<file path="config.mk">
export PLATFORM = ihp-sg13g2
export DESIGN_NAME = pipe_skid_reg_flat
export DESIGN_NICKNAME = d
export VERILOG_FILES = /design/src/rtl/pipe_skid_reg_if.sv /design/src/rtl/pipe_skid_reg.sv /design/src/flat_wrapper.sv
export SDC_FILE = /design/constraint.sdc
export NUM_CORES = 1
export LEC_CHECK = 0
export BUFFER_PORTS_ARGS = -buffer_cell sg13g2_buf_2
export CAP_MARGIN = 20
export CELL_PAD_IN_SITES_DETAIL_PLACEMENT = 2
export CELL_PAD_IN_SITES_GLOBAL_PLACEMENT = 2
export CORE_MARGIN = 18
export CORE_UTILIZATION = 40
export DETAILED_ROUTE_END_ITERATION = 8
export PLACE_DENSITY_LB_ADDON = 0.25
export SYNTH_ARGS = -nofsm -noshare
export SYNTH_HDL_FRONTEND = slang
export SYNTH_SLANG_ARGS = --single-unit
</file>
<file path="constraint.sdc">
create_clock -name clk -period 12.5 [get_ports clk]
set_clock_uncertainty 0.1 [all_clocks]
set_input_delay 1.875 -clock clk [delete_from_list [all_inputs] [get_ports clk]]
set_output_delay 1.875 -clock clk [all_outputs]
set_load 0.03 [all_outputs]
</file>
<file path="src/rtl/pipe_skid_reg_if.sv">
// Handshake and control bundle for one elastic pipeline stage.
// The master drives the upstream entry, downstream ready and the stall/kill
// controls; the slave (the stage itself) returns readiness, the output entry
// and its status counters.
interface pipe_skid_reg_if #(
  parameter int DATA_W = 128,
  parameter int SIDE_W = 32,
  parameter int CNT_W  = 8
);
  logic              in_valid;
  logic              in_ready;
  logic [DATA_W-1:0] in_data;
  logic [SIDE_W-1:0] in_side;
  logic              out_valid;
  logic              out_ready;
  logic [DATA_W-1:0] out_data;
  logic [SIDE_W-1:0] out_side;
  logic              flush;
  logic              bubble;
  logic              freeze;
  logic [1:0]        occupancy;
  logic [CNT_W-1:0]  drop_cnt;

  modport master (
    output in_valid, in_data, in_side, out_ready, flush, bubble, freeze,
    input  in_ready, out_valid, out_data, out_side, occupancy, drop_cnt
  );

  modport slave (
    input  in_valid, in_data, in_side, out_ready, flush, bubble, freeze,
    output in_ready, out_valid, out_data, out_side, occupancy, drop_cnt
  );
endinterface

</file>
<file path="src/rtl/pipe_skid_reg.sv">
// Elastic pipeline-stage register with an optional 2-entry skid buffer.
// The main entry drives the output; the skid entry catches one extra input
// so that in_ready never depends combinationally on out_ready (SKID=1).
// The side field (e.g. PC) is refreshed on flush/bubble even though the
// entry itself becomes invalid.
module pipe_skid_reg #(
  parameter int DATA_W      = 128,
  parameter int SIDE_W      = 32,
  parameter int SKID        = 1,
  parameter int CLR_ON_KILL = 1,
  parameter int CNT_W       = 8
) (
  input  logic           clk,
  input  logic           rst,
  pipe_skid_reg_if.slave bus
);

  typedef enum logic [1:0] {
    ST_EMPTY = 2'd0,
    ST_ONE   = 2'd1,
    ST_FULL  = 2'd2
  } state_t;

  state_t            r_state;
  state_t            w_state_next;
  logic [DATA_W-1:0] r_main_data, w_main_data_next;
  logic [SIDE_W-1:0] r_main_side, w_main_side_next;
  logic [DATA_W-1:0] r_skid_data, w_skid_data_next;
  logic [SIDE_W-1:0] r_skid_side, w_skid_side_next;
  logic [CNT_W-1:0]  r_drop_cnt, w_drop_cnt_next;

  logic              w_main_valid;
  logic              w_skid_valid;
  logic              w_in_ready;
  logic              w_out_valid;
  logic              w_in_fire;
  logic              w_out_fire;
  logic [1:0]        w_kill;
  logic [CNT_W:0]    w_drop_sum;

  assign w_main_valid = (r_state != ST_EMPTY);
  assign w_skid_valid = (r_state == ST_FULL);
  assign w_out_valid  = w_main_valid & ~bus.freeze & ~bus.flush;

  // With a skid slot, readiness only looks at our own fill level; without
  // one, the single slot can be refilled only when it drains this cycle.
  if (SKID != 0) begin : g_skid_ready
    assign w_in_ready = (r_state != ST_FULL) & ~bus.freeze & ~bus.flush
                        & ~bus.bubble & ~rst;
  end else begin : g_pass_ready
    assign w_in_ready = ((r_state == ST_EMPTY) | bus.out_ready) & ~bus.freeze
                        & ~bus.flush & ~bus.bubble & ~rst;
  end

  assign w_in_fire  = bus.in_valid & w_in_ready;
  assign w_out_fire = w_out_valid & bus.out_ready;

  // Saturating add of the entries a flush kills; one extra bit detects overflow.
  assign w_kill     = {1'b0, w_main_valid} + {1'b0, w_skid_valid};
  assign w_drop_sum = {1'b0, r_drop_cnt} + (CNT_W+1)'(w_kill);

  // State and datapath registers; reset clears everything immediately.
  always_ff @(posedge clk or posedge rst) begin
    if (rst) begin
      r_state     <= ST_EMPTY;
      r_main_data <= '0;
      r_main_side <= '0;
      r_skid_data <= '0;
      r_skid_side <= '0;
      r_drop_cnt  <= '0;
    end else begin
      r_state     <= w_state_next;
      r_main_data <= w_main_data_next;
      r_main_side <= w_main_side_next;
      r_skid_data <= w_skid_data_next;
      r_skid_side <= w_skid_side_next;
      r_drop_cnt  <= w_drop_cnt_next;
    end
  end

  // Next-state: flush empties, freeze holds, otherwise follow the fires.
  always_comb begin
    w_state_next = r_state;
    if (bus.flush) begin
      w_state_next = ST_EMPTY;
    end else if (!bus.freeze) begin
      case (r_state)
        ST_EMPTY: if (w_in_fire) w_state_next = ST_ONE;
        ST_ONE: begin
          if (w_in_fire && !w_out_fire)      w_state_next = ST_FULL;
          else if (!w_in_fire && w_out_fire) w_state_next = ST_EMPTY;
        end
        ST_FULL:  if (w_out_fire) w_state_next = ST_ONE;
        default:  w_state_next = ST_EMPTY;
      endcase
    end
  end

  // Datapath next values: load, shift skid into main, or kill on flush/bubble.
  always_comb begin
    w_main_data_next = r_main_data;
    w_main_side_next = r_main_side;
    w_skid_data_next = r_skid_data;
    w_skid_side_next = r_skid_side;
    w_drop_cnt_next  = r_drop_cnt;
    if (bus.flush) begin
      w_main_side_next = bus.in_side;
      if (CLR_ON_KILL != 0) begin
        w_main_data_next = '0;
        w_skid_data_next = '0;
        w_skid_side_next = '0;
      end
      w_drop_cnt_next = w_drop_sum[CNT_W] ? {CNT_W{1'b1}} : w_drop_sum[CNT_W-1:0];
    end else if (!bus.freeze) begin
      case (r_state)
        ST_EMPTY: begin
          if (w_in_fire) begin
            w_main_data_next = bus.in_data;
            w_main_side_next = bus.in_side;
          end
        end
        ST_ONE: begin
          if (w_in_fire && w_out_fire) begin
            w_main_data_next = bus.in_data;
            w_main_side_next = bus.in_side;
          end else if (w_in_fire) begin
            w_skid_data_next = bus.in_data;
            w_skid_side_next = bus.in_side;
          end else if (w_out_fire && bus.bubble) begin
            // Refill with an invalid entry that still carries the new side.
            w_main_side_next = bus.in_side;
            if (CLR_ON_KILL != 0) w_main_data_next = '0;
          end
        end
        ST_FULL: begin
          if (w_out_fire) begin
            w_main_data_next = r_skid_data;
            w_main_side_next = r_skid_side;
          end
        end
        default: ;
      endcase
    end
  end

  assign bus.in_ready  = w_in_ready;
  assign bus.out_valid = w_out_valid;
  assign bus.out_data  = r_main_data;
  assign bus.out_side  = r_main_side;
  assign bus.occupancy = {1'b0, w_main_valid} + {1'b0, w_skid_valid};
  assign bus.drop_cnt  = r_drop_cnt;

endmodule

</file>
<file path="src/flat_wrapper.sv">
// flat-port wrapper written by rule: the top's interface ports become plain ports
module pipe_skid_reg_flat 
#(
  parameter int DATA_W      = 128,
  parameter int SIDE_W      = 32,
  parameter int SKID        = 1,
  parameter int CLR_ON_KILL = 1,
  parameter int CNT_W       = 8
)
  (clk, rst, bus_in_valid, bus_in_data, bus_in_side, bus_out_ready, bus_flush, bus_bubble, bus_freeze, bus_in_ready, bus_out_valid, bus_out_data, bus_out_side, bus_occupancy, bus_drop_cnt);
  pipe_skid_reg_if #(.DATA_W(DATA_W), .SIDE_W(SIDE_W), .CNT_W(CNT_W)) bus_i ();
  input  logic clk;
  input  logic rst;
  input wire logic [$bits(bus_i.in_valid)-1:0] bus_in_valid;
  input wire logic [$bits(bus_i.in_data)-1:0] bus_in_data;
  input wire logic [$bits(bus_i.in_side)-1:0] bus_in_side;
  input wire logic [$bits(bus_i.out_ready)-1:0] bus_out_ready;
  input wire logic [$bits(bus_i.flush)-1:0] bus_flush;
  input wire logic [$bits(bus_i.bubble)-1:0] bus_bubble;
  input wire logic [$bits(bus_i.freeze)-1:0] bus_freeze;
  output wire logic [$bits(bus_i.in_ready)-1:0] bus_in_ready;
  output wire logic [$bits(bus_i.out_valid)-1:0] bus_out_valid;
  output wire logic [$bits(bus_i.out_data)-1:0] bus_out_data;
  output wire logic [$bits(bus_i.out_side)-1:0] bus_out_side;
  output wire logic [$bits(bus_i.occupancy)-1:0] bus_occupancy;
  output wire logic [$bits(bus_i.drop_cnt)-1:0] bus_drop_cnt;
  assign bus_i.in_valid = bus_in_valid;
  assign bus_i.in_data = bus_in_data;
  assign bus_i.in_side = bus_in_side;
  assign bus_i.out_ready = bus_out_ready;
  assign bus_i.flush = bus_flush;
  assign bus_i.bubble = bus_bubble;
  assign bus_i.freeze = bus_freeze;
  assign bus_in_ready = bus_i.in_ready;
  assign bus_out_valid = bus_i.out_valid;
  assign bus_out_data = bus_i.out_data;
  assign bus_out_side = bus_i.out_side;
  assign bus_occupancy = bus_i.occupancy;
  assign bus_drop_cnt = bus_i.drop_cnt;
  pipe_skid_reg #(.DATA_W(DATA_W), .SIDE_W(SIDE_W), .SKID(SKID), .CLR_ON_KILL(CLR_ON_KILL), .CNT_W(CNT_W)) u_core (.clk(clk), .rst(rst), .bus(bus_i));
endmodule
</file>
==> results of run 1 <==
## metal layers
metal | global-route usage [%] | share of wire [%] | vias up
Metal1 | - | - | 6423
Metal5 | 0 | 0 | -
Metal3 | 15.6 | 45 | 110
Metal4 | 0.203 | 1.4 | 0
Metal2 | 23.7 | 54 | 6083
## cells in the final DEF (no fill, tap or decap), drive strengths merged
cell type	count
a21o	39
a21oi	2
a22oi	255
and2	39
buf	609
dfrbpq	330
inv	166
mux2	286
nand2	100
nand2b	3
nand3	2
nand4	2
nor2	7
nor2b	5
nor3	2
nor4	3
o21ai	98
or2	2
xnor2	1
xor2	2
## worst register-to-register path, stage by stage (launching register included)
cell	delay, ns
sg13g2_dfrbpq_1	0.21
sg13g2_buf_1	0.24
sg13g2_nand2b_1	0.19
sg13g2_nor4_2	0.19
sg13g2_and2_1	0.22
sg13g2_buf_1	0.19
sg13g2_buf_1	0.16
sg13g2_buf_1	0.18
sg13g2_buf_1	0.21
sg13g2_buf_1	0.20
sg13g2_buf_1	0.18
sg13g2_buf_1	0.17
sg13g2_buf_1	0.21
sg13g2_a22oi_1	0.13
sg13g2_inv_1	0.05
## worst max path at each step
stage	from	end	slack [ns]	cells after the start
final	bus_flush	bus_in_ready	7.97	4
after global routing	bus_flush	bus_in_ready	7.83	4
after CTS	bus_flush	bus_in_ready	7.86	4
after detailed placement	bus_flush	bus_in_ready	7.86	4
after global placement	bus_flush	bus_in_ready	7.84	4
after floorplan	rst	u_core.bus.drop_cnt[0]	4.76	1
## power groups by stage
stage | Combinational [mW] | Sequential (mW) | Clock, mW
after floorplan | 0.0974 | 1.59 | 0
after global placement | 0.236 | 1.52 | 0
after detailed placement | 0.240 | 1.52 | 0
after CTS | 0.242 | 1.51 | 0.955
after global routing | 0.257 | 1.52 | 0.995
final | 0.238 | 1.51 | 0.946
## kinds of logic after synthesis
group,after synthesis,share of synthesized area [%]
compound gates,394,14.1
xor+xnor,3,0.148
buf+inv,288,8.75
flops,330,54.8
mux,286,17.6
simple gates,165,4.56
## registers in the layout (all words and copies together), names as in the netlist
| register | flops |
|---|---|
| u_core.bus.out_data | 128 |
| u_core.r_skid_data | 128 |
| u_core.bus.out_side | 32 |
| u_core.r_skid_side | 32 |
| u_core.bus.drop_cnt | 8 |
| u_core.r_state | 2 |
## per-stage QoR
step	cells	power (mW)	hold slack, ns	cell area (um2)
2_1_floorplan	1466	1.69	0.177	29500
3_3_place_gp	1895	1.76	0.187	32400
6_report	1953	2.70	0.200	34900
4_1_cts	1953	2.71	0.203	34900
5_1_grt	1953	2.77	0.219	34900
3_5_place_dp	1895	1.76	0.194	32400
## final cells by class
type	instances	share of cell area, %
clock buffer	58	6.98
inverter	166	2.59
multi-input combinational	848	30.8
sequential	330	46.4
timing repair buffer	551	13.2
==> flow_summary.toml, run 1 <==
[cells_and_area]
final_util_pct = 47.9
fillCellCount = 4410
antennaDiodeCount = 0
area.sequential_um2 = 16200
post_route_cells_drive_above_1_share_pct = 20.5
multi_input_area_um2 = 10800
flow.area_growth_from_synthesis_pct = 18.2
finish.net_count = 2115

[clock_network]
cts.root.buffer_cell = "sg13g2_buf_8"
tritoncts_num_sinks = 330
cts.repair.resized = 0
clk_pin_slew_worst_paths_ns = 0.03
clock_path_buffers = 3
clock_tree.htree_level_count = 3
number_of_buffers_inserted_during_clock_tree_synthesis = 51
worstSkewPairLatency_ns = 0.34
post_cts_hold_buffer_count = 0
tritoncts_clock_tree = "done"
cts.repair_timing.setup_buffer_count = 0

[min_path]
hold_path_end = "u_core.r_skid_data[95]"
min_path_cells = 2
timing.hold.worst.start = "u_core.r_skid_data[95]"
classification_of_the_worst_slack_hold_path = "register to register"

[worst_setup_path]
worst_path_most_repeated_cell = "sg13g2_buf_2"
crit_path_end_kind = "output port"
worst_path_cell_with_the_longest_stage_delay = "sg13g2_nor4_1"
delay_of_the_slowest_critical_path_stage_ns = 0.23
r2r_end = "u_core.r_skid_data[119]"
reg2regPathDepth = 14
reg2reg_from = "u_core.r_state[0]"
path_max_fanout = 7
required_ns = 10.52
crit_path_cell_trace = "buf_2 -> or2_1 -> nor4_1 -> buf_2"
setup.worst_path.start_class = "input pin"
rrSetupSlack_ns = 9.56
worstSetupPathType = "input pin to output port"
arrival_ns = 2.56
path_buf_inv = 2
worst_path_dominant_cell_family = "simple AND/OR/NAND/NOR gates"

[yosys]
syn_inst = 1466
ys.warnings.count = 1
mappedNetlistArea_um2 = 29500
ys_seq_elements = 330
syn-mean-instance-area_um2 = 20.1
synthFlopType = "sg13g2_dfrbpq_1"
synthesis.nets = 1633
synth_common_cells = "sg13g2_dfrbpq_1 (330), sg13g2_mux2_1 (285), sg13g2_a22oi_1 (255)"
synth_top_area_share_pct = 54.8
synth_cell_type_count = 27
synth.largest_area_cell = "sg13g2_dfrbpq_1"
post-synth-top-count-cell = "sg13g2_dfrbpq_1"
synthTopCellsByArea = "sg13g2_dfrbpq_1 (55%), sg13g2_mux2_1 (18%), sg13g2_a22oi_1 (9.4%)"
ys_seq_area_share_pct = 54.8

[route]
route.vias.total = 12600
vias_per_cell = 6.46
finalWirelength_um = 71300
drt-pass1-iter-count = 5
route.metal4.wl_um = 964
drt_iter0_drc = 599
final_antenna_net_count = 0
drc = 0
wirelength_metal2_um = 38300
route.detailed.wl_per_inst_um = 36.5
wl_metal3_um = 32000

[global_route]
grt_first_pass_wirelength_um = 108000
antenna_found_initial = 0
grt_start_max_net_pins = 9
grt.overflow.total = 0
grt_pass1_vias = 14100
groute.usage.overall_pct = 9.69

[timing]
final-setup-viol-count = 0
min_setup_slack_post_route_ns = 7.97
setup_tns_ns = 0
timing_hold_violations_final = 0
final_max_slew_viol_count = 0
timing_worst_slew_pin_value_ns = 0.532
rsz0062_at_grt = "no"
post-route-min-period_ns = 4.53
timing.max_slew.rel_slack_pct = 78.8
period_share_pct = 36.2
max_freq_ghz = 0.221
fanout_violations = 0

[power_and_ir_drop]
power_per_cell_area_nw_per_um2 = 77.3
netSwitchingFraction_pct = 18.0
p_int_mw = 2.21
power.net_switching_mw = 0.485
ir_drop_uv = 2090
power_leakage_nw = 2570
power.combinational.fraction_pct = 8.8
clockPowerShare_pct = 35.1
share_seq_of_total_power_pct = 56.1

[placement]
preCtsSetupSlack_ns = 7.86
gp_congestion = 0.527
place.detailed.hpwl_um = 56300
io_buffers = 338

[die]
dieArea_um2 = 94600
fp.coreArea_um2 = 72800
floorplan.tapcells = 0
floorplan.initialDensity_pct = 40.5
ios = 339
num_rows = 71
horizontal_die_dimension_um = 308
fp.dieH_um = 308

[job]
max_cap_violations = 0

[run_status]
status = "complete, no violations"
Power figures use the tool's default switching activity.
==> run 2, diff against run 1 <==
--- a/config.mk
+++ b/config.mk
@@ -10,7 +10,7 @@
 export CELL_PAD_IN_SITES_DETAIL_PLACEMENT = 2
 export CELL_PAD_IN_SITES_GLOBAL_PLACEMENT = 2
 export CORE_MARGIN = 18
-export CORE_UTILIZATION = 40
+export CORE_UTILIZATION = 39
 export DETAILED_ROUTE_END_ITERATION = 8
 export PLACE_DENSITY_LB_ADDON = 0.25
 export SYNTH_ARGS = -nofsm -noshare
==> constraint.sdc (replaced) <==
create_clock -name clk -period 4.7 [get_ports clk]
set_clock_uncertainty 0.1 [all_clocks]
set_input_delay 0.705 -clock clk [delete_from_list [all_inputs] [get_ports clk]]
set_output_delay 0.705 -clock clk [all_outputs]
set_load 0.03 [all_outputs]
==> run 2 against run 1 <==
Non-clock buffer count up 2. Clock power grew to 2.7 times the previous value. Flip-flop and latch count unchanged. Total power rose to 2.7 times the previous value. Die area up 2.3%. Clock-buffer cell count unchanged. Wire length rose by 4.6%. Cell area about the same. Largest cell class unchanged. Largest power group unchanged.
==> flow_summary.toml, run 2 (synthesized netlist as in run 1, its figures left out) <==
[worst_setup_path]
path_max_fanout = 8
required_ns = 4.82
reg2regPathDepth = 10
setup.worst_path.start_class = "register"
arrival_ns = 2.54
crit_path_end_kind = "register"
worstSetupPathType = "register to register"
r2r_end = "u_core.r_skid_side[23]"
reg2reg_from = "u_core.r_state[0]"
rrSetupSlack_ns = 2.28

[cells_and_area]
antennaDiodeCount = 0
fillCellCount = 4613
finish.net_count = 2117
multi_input_area_um2 = 10800
leading_cell_type_in_the_layout_fill_and_taps_excluded = "sg13g2_buf_2"
layout_common_cells = "sg13g2_buf_2 (340), sg13g2_dfrbpq_1 (330), sg13g2_mux2_1 (285), sg13g2_a22oi_1 (255), sg13g2_buf_1 (213)"
flow.area_growth_from_synthesis_pct = 18.3
final_util_pct = 46.7
area.sequential_um2 = 16200
post_layout_nonfiller_instances = 1955
post_route_cells_drive_above_1_share_pct = 20.7

[placement]
place_inst = 1897
place.detailed.hpwl_um = 58600
gp_congestion = 0.563
io_buffers = 338

[power_and_ir_drop]
report.power.total_mw = 7.19
power_leakage_nw = 2680
ir_drop_uv = 8820
power_per_cell_area_nw_per_um2 = 206

[die]
floorplan.initialDensity_pct = 39.5
floorplan.tapcells = 0
ios = 339
fp.dieH_um = 311
num_rows = 72
horizontal_die_dimension_um = 311
dieArea_um2 = 96800
fp.coreArea_um2 = 74700

[timing]
post-route-min-period_ns = 2.42
fanout_violations = 0
timing_hold_violations_final = 0
max_freq_ghz = 0.414
timing.max_slew.rel_slack_pct = 81.9
rsz0062_at_grt = "no"
period_share_pct = 51.4
hold-worst-slack_ns = 0.202
final-setup-viol-count = 0
final_max_slew_viol_count = 0
setup_tns_ns = 0
timing_worst_slew_pin_value_ns = 0.454

[global_route]
groute.usage.overall_pct = 9.90
grt.overflow.total = 0
antenna_found_initial = 0
grt_start_max_net_pins = 9
grt_first_pass_wirelength_um = 112000
grt_pass1_vias = 14200

[min_path]
hold_path_end = "u_core.r_skid_data[118]"
timing.hold.worst.start = "u_core.r_skid_data[118]"
classification_of_the_worst_slack_hold_path = "register to register"
min_path_cells = 2

[route]
drt_iter0_drc = 675
final_antenna_net_count = 0
route.detailed.wl_per_inst_um = 38.1
route.vias.total = 12700
drt-pass1-iter-count = 4
finalWirelength_um = 74600
drc = 0
vias_per_cell = 6.51

[clock_network]
clk_pin_slew_worst_paths_ns = 0.03
worstSkewPairLatency_ns = 0.34
post_cts_hold_buffer_count = 0
cts.repair.resized = 0
clock_tree.htree_level_count = 3
tritoncts_num_sinks = 330
cts.root.buffer_cell = "sg13g2_buf_8"
number_of_buffers_inserted_during_clock_tree_synthesis = 51
tritoncts_clock_tree = "done"
cts.repair_timing.setup_buffer_count = 0
clock_path_buffers = 3

[run_status]
status = "complete, no violations"

[job]
max_cap_violations = 0
run 2: cell types whose count changed in the layout (fill, tap and decap cells not counted):
cell / previous run / this run
sg13g2_inv_2: 0 / 1
sg13g2_buf_2: 338 / 340
sg13g2_inv_1: 166 / 165
run 2: worst max-delay path by stage:
| stage | from | end | slack, ns | cells after the start |
|---|---|---|---|---|
| after floorplan | rst | u_core.bus.drop_cnt[0] | 0.88 | 1 |
| after global placement | rst | u_core.r_skid_side[10] | 2.10 | 10 |
| after detailed placement | rst | u_core.r_skid_side[23] | 1.99 | 10 |
| after CTS | u_core.r_state[1] | u_core.bus.out_side[17] | 2.27 | 7 |
| after global routing | u_core.r_state[0] | u_core.r_skid_side[23] | 2.08 | 10 |
| final | u_core.r_state[0] | u_core.r_skid_side[23] | 2.28 | 10 |
run 2: cell type report:
cell class | count | area share, %
Clock buffer | 58 | 6.98
Timing Repair Buffer | 553 | 13.3
Inverter | 166 | 2.59
Multi-Input combinational cell | 848 | 30.8
Sequential cell | 330 | 46.3
run 2: critical path, cell delays in order (launching register included):
cell and delay, ns:
sg13g2_dfrbpq_1 0.21, sg13g2_buf_1 0.24, sg13g2_nand2b_1 0.19, sg13g2_nor4_2 0.19
sg13g2_and2_1 0.26, sg13g2_buf_1 0.28, sg13g2_buf_1 0.22, sg13g2_buf_1 0.19
sg13g2_buf_1 0.22, sg13g2_a22oi_1 0.12, sg13g2_inv_1 0.05
run 2: per-layer routing:
layer | vias up | GRT usage (%) | wire [um]
Metal1 | 6440 | - | -
Metal2 | 6182 | 23.8 | 39300
Metal3 | 110 | 16.5 | 34500
Metal4 | 4 | 0.0526 | 683
Metal5 | - | 0 | 14
run 2: where the power goes:
group / total (mW) / internal, mW / switching, mW
logic: 0.642 / 0.263 / 0.378
registers: 4.03 / 3.96 / 0.0614
clock network: 2.52 / 1.65 / 0.874
total: 7.19 / 5.87 / 1.31
run 2: metrics by stage:
stage / worst slack (ns) / instance area, um2
floorplan: 0.881 / 29500
global placement: 2.10 / 32500
detailed placement: 1.99 / 32500
global route: 2.08 / 34900
CTS: 2.27 / 34900
finish: 2.28 / 34900
==> run 3, diff against run 2 <==
--- a/config.mk
+++ b/config.mk
@@ -10,7 +10,7 @@
 export CELL_PAD_IN_SITES_DETAIL_PLACEMENT = 2
 export CELL_PAD_IN_SITES_GLOBAL_PLACEMENT = 2
 export CORE_MARGIN = 18
-export CORE_UTILIZATION = 39
+export CORE_UTILIZATION = 35
 export DETAILED_ROUTE_END_ITERATION = 8
 export PLACE_DENSITY_LB_ADDON = 0.25
 export SYNTH_ARGS = -nofsm -noshare
==> constraint.sdc (replaced) <==
create_clock -name clk -period 2.1 [get_ports clk]
set_clock_uncertainty 0.1 [all_clocks]
set_input_delay 0.315 -clock clk [delete_from_list [all_inputs] [get_ports clk]]
set_output_delay 0.315 -clock clk [all_outputs]
set_load 0.03 [all_outputs]
==> run 3 against run 2 <==
Fmax rose by 32%. Cell area rose by 2.0%. Largest cell class unchanged. Largest power group unchanged. Non-clock buffer count rose by 43. Core utilization fell by 4.0 points. Combinational power rose by 130%. First-iteration DRC count fell by 30%. Sequential share of layout area fell by 0.90 points. Die area rose by 10%.
==> flow_summary.toml, run 3 (synthesized netlist as in run 1, its figures left out) <==
[min_path]
timing.hold.worst.start = "bus_in_side[11]"
classification_of_the_worst_slack_hold_path = "input pin to register"
min_path_cells = 3
hold_path_end = "u_core.r_skid_side[11]"

[power_and_ir_drop]
power_per_cell_area_nw_per_um2 = 463
ir_drop_uv = 13500
report.power.total_mw = 16.5
power_leakage_nw = 3180

[worst_setup_path]
reg2reg_from = "u_core.r_state[1]"
delay_of_the_slowest_critical_path_stage_ns = 0.25
worst_path_cell_with_the_longest_stage_delay = "sg13g2_buf_1"
r2r_end = "u_core.bus.out_data[15]"
arrival_ns = 1.90
reg2regPathDepth = 8
worstSetupPathType = "register to register"
crit_path_cell_trace = "buf_1 -> buf_1 -> buf_1 -> buf_1 -> mux2_1 -> a22oi_1 -> o21ai_1 -> mux2_1"
rrSetupSlack_ns = 0.26
path_max_fanout = 8
setup.worst_path.start_class = "register"
crit_path_end_kind = "register"
worst_path_dominant_cell_family = "buffers and inverters"
path_buf_inv = 4
worst_path_most_repeated_cell = "sg13g2_buf_1"
required_ns = 2.17

[die]
num_rows = 76
dieArea_um2 = 107000
horizontal_die_dimension_um = 326
fp.coreArea_um2 = 83300
floorplan.tapcells = 0
fp.dieH_um = 326
floorplan.initialDensity_pct = 35.4
ios = 339

[placement]
postPlaceCellArea_um2 = 33000
place_inst = 1940
gp_congestion = 0.544
place.detailed.hpwl_um = 59700
io_buffers = 338
preCtsSetupSlack_ns = 0.235

[timing]
rsz0062_at_grt = "no"
period_share_pct = 87.5
min_setup_slack_post_route_ns = 0.263
hold-worst-slack_ns = 0.141
final_max_slew_viol_count = 0
post-route-min-period_ns = 1.84
final-setup-viol-count = 0
max_freq_ghz = 0.544
setup_tns_ns = 0
timing_worst_slew_pin_value_ns = 0.333
timing.max_slew.rel_slack_pct = 86.7
timing_hold_violations_final = 0
fanout_violations = 0

[cells_and_area]
area.sequential_um2 = 16200
post_route_cells_drive_above_1_share_pct = 21.8
finish.net_count = 2160
multi_input_area_um2 = 10800
flow.area_growth_from_synthesis_pct = 20.6
post_layout_nonfiller_instances = 1998
final_util_pct = 42.7
layout_common_cells = "sg13g2_buf_2 (360), sg13g2_dfrbpq_1 (330), sg13g2_mux2_1 (285), sg13g2_a22oi_1 (255), sg13g2_buf_1 (225)"
antennaDiodeCount = 0
fillCellCount = 5251
leading_cell_type_in_the_layout_fill_and_taps_excluded = "sg13g2_buf_2"
finalInstanceArea_um2 = 35600

[route]
route.vias.total = 12700
vias_per_cell = 6.38
finalWirelength_um = 74900
final_antenna_net_count = 0
drc = 0
route.detailed.wl_per_inst_um = 37.5
wirelength_metal2_um = 39400
drt_iter0_drc = 474
route.metal4.wl_um = 415
drt-pass1-iter-count = 4
wl_metal3_um = 35100
topRoutingLayerUsed = "Metal4"

[clock_network]
cts.root.buffer_cell = "sg13g2_buf_16"
tritoncts_num_sinks = 330
clock_tree.htree_level_count = 3
clk_pin_slew_worst_paths_ns = 0.03
number_of_buffers_inserted_during_clock_tree_synthesis = 51
tritoncts_clock_tree = "done"
post_cts_hold_buffer_count = 0
cts.repair.resized = 0
clock_path_buffers = 3
cts.repair_timing.setup_buffer_count = 0
worstSkewPairLatency_ns = 0.28

[global_route]
grt.overflow.total = 0
grt_start_max_net_pins = 9
grt_first_pass_wirelength_um = 112000
groute.usage.overall_pct = 9.03
antenna_found_initial = 0
grt_pass1_vias = 14400

[job]
max_cap_violations = 0

[run_status]
status = "complete, no violations"
==> run 3: cell type report <==
cell class              count  share of cell area (%)
clock buffers              58                    7.39
inverters                 166                    2.55
multi-input cells         848                    30.2
flip-flops and latches    330                    45.4
repair buffers            596                    14.4
==> run 3: report_power, final <==
group	internal, mW	total [mW]	switching (mW)
Combinational	0.607	1.45	0.847
Sequential	8.87	9.01	0.130
Clock	4.01	6.03	2.01
==> run 3: worst register-to-register path: stages, from the launching register on <==
cell	delay, ns
sg13g2_dfrbpq_1	0.22
sg13g2_buf_1	0.24
sg13g2_buf_1	0.17
sg13g2_buf_1	0.22
sg13g2_buf_1	0.25
sg13g2_mux2_1	0.21
sg13g2_a22oi_1	0.12
sg13g2_o21ai_1	0.08
sg13g2_mux2_1	0.12
==> run 3: per-layer routing <==
layer,vias to the layer above,global-route usage [%]
Metal5,-,0
Metal4,0,0
Metal3,70,15.2
Metal2,6147,21.5
Metal1,6523,-
==> run 3: worst max path at each step <==
stage	cells after the start	startpoint	slack, ns	to
6_report	8	u_core.r_state[1]	0.26	u_core.bus.out_data[15]
4_1_cts	5	u_core.r_state[0]	0.24	bus_out_valid
3_5_place_dp	7	rst	0.24	u_core.bus.out_data[126]
5_1_grt	8	u_core.r_state[1]	0.15	u_core.bus.out_data[16]
3_3_place_gp	7	bus_flush	0.28	u_core.bus.out_data[101]
2_1_floorplan	1	rst	0.04	u_core.bus.drop_cnt[0]
